===== src/rtl/unidade_busca_if.sv =====
// unidade_busca_if: PC-stage handshake, instruction-memory bus and decode-side head of the fetch unit
// master: fetch-unit side (drives pc_pronto, memory request, instruction head)
// slave: surrounding PC stage, instruction memory and decode (drive address, response, flush, consume)
interface unidade_busca_if;
    logic [31:0] endereco_pc;
    logic        pc_valido;
    logic        pc_pronto;
    logic        mem_req;
    logic [31:0] mem_endereco;
    logic        mem_valido;
    logic [31:0] mem_dado;
    logic        flush;
    logic        inst_valida;
    logic        inst_pronta;
    logic [31:0] instrucao;
    logic [31:0] inst_endereco;
    logic [31:0] imediato;
    logic        eh_desvio;
    logic        desalinhado;
    modport master (
        input  endereco_pc, pc_valido, mem_valido, mem_dado, flush, inst_pronta,
        output pc_pronto, mem_req, mem_endereco, inst_valida, instrucao, inst_endereco,
               imediato, eh_desvio, desalinhado
    );
    modport slave (
        output endereco_pc, pc_valido, mem_valido, mem_dado, flush, inst_pronta,
        input  pc_pronto, mem_req, mem_endereco, inst_valida, instrucao, inst_endereco,
               imediato, eh_desvio, desalinhado
    );
endinterface


===== src/rtl/unidade_busca.sv =====
// unidade_busca: instruction fetch unit with one outstanding variable-latency read and a PROF-entry FIFO
// Ports: clock, reset (synchronous, active-high); bus (unidade_busca_if.master) carrying the
// PC-stage address handshake, the memory request/response pair and the decode-side FIFO head
// (instruction, address, B-type immediate, branch flag, misaligned flag).
module unidade_busca #(
    parameter int PROF = 2
) (
    input logic             clock,
    input logic             reset,
    unidade_busca_if.master bus
);
    localparam int PW = $clog2(PROF);
    localparam int CW = PW + 1;
    localparam logic [CW-1:0] CHEIO = CW'(PROF);
    typedef enum logic {OCIOSO, ESPERA_MEM} estado_t;
    estado_t       estado_q, estado_d;
    logic          descartar_q, descartar_d;
    logic          mem_req_q, mem_req_d;
    logic [31:0]   mem_endereco_q, mem_endereco_d;
    logic [CW-1:0] contador_q, contador_d;
    logic [PW-1:0] wr_q, wr_d, rd_q, rd_d;
    logic [31:0]   inst_q [PROF];
    logic [31:0]   end_q [PROF];
    logic [PROF-1:0] desal_q;
    logic          aceita, alinhado, resposta, push, pop;
    logic [31:0]   push_inst, push_end, cabeca;
    // contador counts only landed entries; the single in-flight fetch needs no explicit
    // reservation because no new accept can happen until it returns
    assign bus.pc_pronto = (estado_q == OCIOSO) && (contador_q < CHEIO) && !bus.flush;
    assign aceita    = bus.pc_valido && bus.pc_pronto;
    assign alinhado  = bus.endereco_pc[1:0] == 2'b00;
    assign resposta  = (estado_q == ESPERA_MEM) && bus.mem_valido;
    // misaligned addresses skip memory and enqueue a NOP at once
    assign push      = (aceita && !alinhado) || (resposta && !descartar_q && !bus.flush);
    assign pop       = bus.inst_valida && bus.inst_pronta && !bus.flush;
    assign push_inst = resposta ? bus.mem_dado : 32'h0000_0013;
    assign push_end  = resposta ? mem_endereco_q : bus.endereco_pc;
    always_comb begin
        mem_req_d      = aceita && alinhado;
        mem_endereco_d = mem_req_d ? bus.endereco_pc : mem_endereco_q;
        estado_d       = mem_req_d ? ESPERA_MEM : resposta ? OCIOSO : estado_q;
        // a flush while waiting cannot cancel the bus cycle, so the response is marked for dropping
        descartar_d    = resposta ? 1'b0 : (estado_q == ESPERA_MEM && bus.flush) ? 1'b1 : descartar_q;
        wr_d           = bus.flush ? '0 : push ? wr_q + 1'b1 : wr_q;
        rd_d           = bus.flush ? '0 : pop ? rd_q + 1'b1 : rd_q;
        contador_d     = bus.flush ? '0 : contador_q + CW'(push) - CW'(pop);
    end
    always_ff @(posedge clock) begin
        if (reset) begin
            estado_q       <= OCIOSO;
            descartar_q    <= 1'b0;
            mem_req_q      <= 1'b0;
            mem_endereco_q <= '0;
            contador_q     <= '0;
            wr_q           <= '0;
            rd_q           <= '0;
        end else begin
            estado_q       <= estado_d;
            descartar_q    <= descartar_d;
            mem_req_q      <= mem_req_d;
            mem_endereco_q <= mem_endereco_d;
            contador_q     <= contador_d;
            wr_q           <= wr_d;
            rd_q           <= rd_d;
        end
    end
    always_ff @(posedge clock) begin
        if (push && !reset) begin
            inst_q[wr_q]  <= push_inst;
            end_q[wr_q]   <= push_end;
            desal_q[wr_q] <= !resposta;
        end
    end
    assign bus.mem_req       = mem_req_q;
    assign bus.mem_endereco  = mem_endereco_q;
    assign bus.inst_valida   = contador_q != '0;
    // head fields are forced to zero when empty so stale slots never leak out
    assign cabeca            = bus.inst_valida ? inst_q[rd_q] : '0;
    assign bus.instrucao     = cabeca;
    assign bus.inst_endereco = bus.inst_valida ? end_q[rd_q] : '0;
    assign bus.desalinhado   = bus.inst_valida && desal_q[rd_q];
    assign bus.imediato      = {{20{cabeca[31]}}, cabeca[7], cabeca[30:25], cabeca[11:8], 1'b0};
    assign bus.eh_desvio     = cabeca[6:0] == 7'b1100011;
endmodule


===== src/flat_wrapper.sv =====
// flat-port wrapper written by rule: the top's interface ports become plain ports
module unidade_busca_flat 
#(
    parameter int PROF = 2
)
  (clock, reset, bus_endereco_pc, bus_pc_valido, bus_mem_valido, bus_mem_dado, bus_flush, bus_inst_pronta, bus_pc_pronto, bus_mem_req, bus_mem_endereco, bus_inst_valida, bus_instrucao, bus_inst_endereco, bus_imediato, bus_eh_desvio, bus_desalinhado);
  unidade_busca_if bus_i ();
  input logic clock;
  input logic reset;
  input wire logic [$bits(bus_i.endereco_pc)-1:0] bus_endereco_pc;
  input wire logic [$bits(bus_i.pc_valido)-1:0] bus_pc_valido;
  input wire logic [$bits(bus_i.mem_valido)-1:0] bus_mem_valido;
  input wire logic [$bits(bus_i.mem_dado)-1:0] bus_mem_dado;
  input wire logic [$bits(bus_i.flush)-1:0] bus_flush;
  input wire logic [$bits(bus_i.inst_pronta)-1:0] bus_inst_pronta;
  output wire logic [$bits(bus_i.pc_pronto)-1:0] bus_pc_pronto;
  output wire logic [$bits(bus_i.mem_req)-1:0] bus_mem_req;
  output wire logic [$bits(bus_i.mem_endereco)-1:0] bus_mem_endereco;
  output wire logic [$bits(bus_i.inst_valida)-1:0] bus_inst_valida;
  output wire logic [$bits(bus_i.instrucao)-1:0] bus_instrucao;
  output wire logic [$bits(bus_i.inst_endereco)-1:0] bus_inst_endereco;
  output wire logic [$bits(bus_i.imediato)-1:0] bus_imediato;
  output wire logic [$bits(bus_i.eh_desvio)-1:0] bus_eh_desvio;
  output wire logic [$bits(bus_i.desalinhado)-1:0] bus_desalinhado;
  assign bus_i.endereco_pc = bus_endereco_pc;
  assign bus_i.pc_valido = bus_pc_valido;
  assign bus_i.mem_valido = bus_mem_valido;
  assign bus_i.mem_dado = bus_mem_dado;
  assign bus_i.flush = bus_flush;
  assign bus_i.inst_pronta = bus_inst_pronta;
  assign bus_pc_pronto = bus_i.pc_pronto;
  assign bus_mem_req = bus_i.mem_req;
  assign bus_mem_endereco = bus_i.mem_endereco;
  assign bus_inst_valida = bus_i.inst_valida;
  assign bus_instrucao = bus_i.instrucao;
  assign bus_inst_endereco = bus_i.inst_endereco;
  assign bus_imediato = bus_i.imediato;
  assign bus_eh_desvio = bus_i.eh_desvio;
  assign bus_desalinhado = bus_i.desalinhado;
  unidade_busca #(.PROF(PROF)) u_core (.clock(clock), .reset(reset), .bus(bus_i));
endmodule

===== config.mk =====
export PLATFORM = ihp-sg13g2
export DESIGN_NAME = unidade_busca_flat
export DESIGN_NICKNAME = d
export VERILOG_FILES = /design/src/rtl/unidade_busca_if.sv /design/src/rtl/unidade_busca.sv /design/src/flat_wrapper.sv
export SDC_FILE = /design/constraint.sdc
export NUM_CORES = 1
export LEC_CHECK = 0
export BUFFER_PORTS_ARGS = -buffer_cell sg13g2_buf_4
export CORE_AREA = 20 20 240 155
export DETAILED_ROUTE_END_ITERATION = 10
export DIE_AREA = 0 0 260 175
export PLACE_DENSITY = 0.84
export SLEW_MARGIN = 5
export SYNTH_ARGS = -nofsm -noshare
export SYNTH_HDL_FRONTEND = slang
export SYNTH_SLANG_ARGS = --single-unit

===== constraint.sdc =====
create_clock -name clock -period 1.4 [get_ports clock]
set_input_delay 0.21 -clock clock [delete_from_list [all_inputs] [get_ports clock]]
set_output_delay 0.21 -clock clock [all_outputs]
set_load 0.03 [all_outputs]

==> results.py <==
metrics = {
    "timing": {
        "timing.final.ws_setup_ns": -0.162,
        "max_slew.worst_pin.slew_ns": 0.244,
        "finalHoldWorstSlack_ns": 0.0189,
        "maxSlewViolCount": 0,
        "rsz_0062_raised_after_global_routing": "yes",
        "finalCritPeriodShare_pct": 112,
        "final-hold-violation-count": 0,
        "final-setup-viol-count": 63,
        "clock_skew_ns": 0.00756,
        "slew-limit-headroom_pct": 90.3,
        "max_fanout_violation_count": 1,
        "fmaxAchievable_ghz": 0.640,
        "finalSetupTns_ns": -4.12,
        "shortest_clock_period_the_worst_path_allows_after_layout_ns": 1.56,
    },
    "status": {
        "outcome": "finished with violations",
        "failed_checks": "fanout limit, setup timing",
    },
    "logic_synthesis": {
        "synth_top_cell_by_area": "dfrbpq_1",
        "synth_sequential_area_ratio_pct": 53.1,
        "cell_types_with_the_largest_area_share_after_synthesis": "dfrbpq_1 53%, mux2_1 19%, nand2_1 5.8%",
        "synthesis.instances": 799,
        "synth_cell_types": 29,
        "yosysTopAreaCellShare_pct": 53.1,
        "yosysWarningCount": 1,
        "synth_area_per_cell_um2": 19.6,
        "synth_seq_cells": 170,
        "netlist_area_um2": 15700,
    },
    "setup_path": {
        "worstPathRequired_ns": 1.19,
        "critPathArrivalTime_ns": 1.35,
        "cells_traversed_along_the_worst_timing_path": "buf_16 > buf_16 > buf_4 > buf_16 > buf_8 > nand2b_1 > a21oi_2 > buf_8",
        "timing.critical_path.from_type": "flip-flop",
        "worst_path_largest_cell_delay_ns": 0.21,
        "critical_path.most_common_cell": "buf_16",
        "critical_path_peak_fanout": 8,
        "path_delay_family": "buffers and inverters",
        "worst_setup_path_end_kind": "output port",
        "path_class": "reg -> out",
        "path_buf_inv": 6,
        "timing.critical_path.slowest_stage_cell": "dfrbpq_2",
    },
    "layout": {
        "final_core_util_pct": 81.1,
        "antenna-diode-count": 0,
        "finalNonFillerCells": 1269,
        "nets": 1331,
        "layout_cell_share_with_drive_strength_beyond_1_pct": 31.1,
        "final_area_um2": 23600,
        "syn_to_final_growth_pct": 50.4,
    },
    "pwr": {
        "total_power_mw": 13.3,
        "ir_drop_v": 0.0135,
        "power.density_nw_per_um2": 562,
        "power.leakage_nw": 623,
    },
    "clock_tree": {
        "tritoncts": "done",
        "clock_sink_count": 170,
        "cts-root-to-sink-buffers": 3,
        "htree_levels": 5,
        "path_clk_slew_ns": 0.03,
        "cts_inserted_buffers": 49,
        "clockRootBuffer": "buf_8",
        "worst_skew_pair.late_latency_ns": 0.37,
    },
    "route": {
        "post_drt_wl_per_cell_um": 31.1,
        "drt-initial-drc-count": 370,
        "metal3_wirelength_um": 16800,
        "route.metal4.wl_um": 979,
        "antenna_left": 0,
        "vias": 7107,
        "detail_route.drc_violations": 0,
        "routed_via_density": 5.60,
        "drt_wl_total_um": 39500,
        "wirelength_metal2_um": 21700,
        "number_of_optimization_iterations_in_the_first_detailed_route_pass": 4,
    },
    "place": {
        "globalplace.congestion": 0.622,
        "dpl_worst_slack_ns": -0.0385,
        "dp_hpwl_um": 26500,
        "placedInstanceArea_um2": 19700,
        "dp.cells": 1179,
        "io_buffer_count": 201,
    },
    "global_route": {
        "first_global_vias": 7232,
        "globalRouteTotalUtil_pct": 10.2,
        "grt_overflow_total": 0,
        "grt_start_max_net_pins": 17,
        "grt_first_pass_wirelength_um": 53400,
        "antenna_violations_before_repair": 0,
    },
    "floorplanning": {
        "taps": 0,
        "die_w_um": 260,
        "ios": 203,
        "starting_density_of_the_core_pct": 53.9,
        "die_area_um2": 45500,
        "number_of_cell_rows": 35,
        "design.core.area_um2": 29100,
        "chipHeight_um": 175,
    },
    "min_path": {
        "hold_path_class": "in -> reg",
    },
    "flow_run": {
        "count_of_max_cap_constraint_violations": 0,
    },
}
## Yosys cell counts
cell,instances
nand4_1,2
nor4_1,1
buf_4,2
mux2_1,160
or3_1,2
o21ai_1,3
inv_4,1
nand2b_1,69
a21oi_1,99
tiehi,1
buf_1,71
tielo,1
nor3_2,1
inv_1,2
buf_2,4
or2_1,3
and2_1,33
dfrbpq_1,170
a221oi_1,1
nor2_1,13
nor3_1,2
xor2_1,1
a21o_1,6
nand2_1,126
nand3_1,4
buf_16,14
nor2b_1,3
a21oi_2,2
or4_1,2
## logic make-up (layout without fill, tap and decap cells)
logic type      Yosys count  count (layout)  synth area share [%]
compound gates          111             111                  6.66
xor+xnor                  1               1                0.0925
buf+inv                  94             395                  7.89
flops                   170             170                  53.1
mux                     160             160                  18.5
other cells               2             171                0.0925
simple gates            261             261                  13.7
## final timing paths
check,start,end,slack [ns],cells past startpoint
min reg2reg,u_core.desal_q[0],u_core.desal_q[0],0.31,2
min,bus_endereco_pc[7],u_core.bus.mem_endereco[7],0.02,3
max,flip-flop,bus_imediato[4],-0.16,8
max reg2reg,u_core.estado_q,u_core.inst_q[0][21],0.03,7
## timing repair
action / in CTS / in global routing
pin swaps: 18 / 30
hold endpoints to repair: 5 / 0
setup buffers: 8 / 22
hold buffers: 5 / 0
resized for setup: 152 / 95
endpoints found under the setup margin: 94 / 129
## metal layers
layer   GRT usage, %  up-vias  part of all wire [%]
Metal3          16.9      179                    43
Metal4             0        0                   2.5
Metal2          24.7     3363                    55
Metal5             0        -                     0
Metal1             -     3565                     -
## area by class of cell
cell class | count | area [µm²]
Inverter | 3 | 21.8
Sequential cell | 170 | 8330
Tie cell | 171 | 1240
Timing Repair Buffer | 333 | 6010
Multi-Input combinational cell | 533 | 6430
Fill cell | 960 | 5480
Clock buffer | 49 | 1500
Clock inverter | 10 | 54.4
## layout by cell type, fill, tap and decap left out, drive strengths merged
cell,count
xor2,1
nand2b,69
a221oi,1
nor2,13
tiehi,170
and2,33
nor2b,3
mux2,160
a21oi,101
or3,2
a21o,6
tielo,1
o21ai,3
nand3,4
nor4,1
nand2,126
buf,377
dfrbpq,170
inv,13
dlygate4sd3,5
nor3,3
or2,3
nand4,2
or4,2
## state kept, by name (all words and copies together), names as in the netlist, named ones only
signal	cells
u_core.inst_q	64
u_core.bus.mem_endereco	32
u_core.desal_q	2
u_core.end_q	64
u_core.bus.mem_req	1
u_core.contador_q	2
u_core.rd_q	1
u_core.wr_q	1
u_core.descartar_q	1
u_core.estado_q	1
## worst min-delay path, stage by stage
cell and delay [ns]:
buf_4 0.06, nand2_1 0.03, a21oi_1 0.05
## where the power goes
| part | internal (mW) | switching [mW] | total (mW) |
|---|---|---|---|
| clock network | 3.41 | 1.67 | 5.08 |
| registers | 7.08 | 0.160 | 7.24 |
| logic | 0.511 | 0.427 | 0.938 |
(Power assumes the default switching activity.)
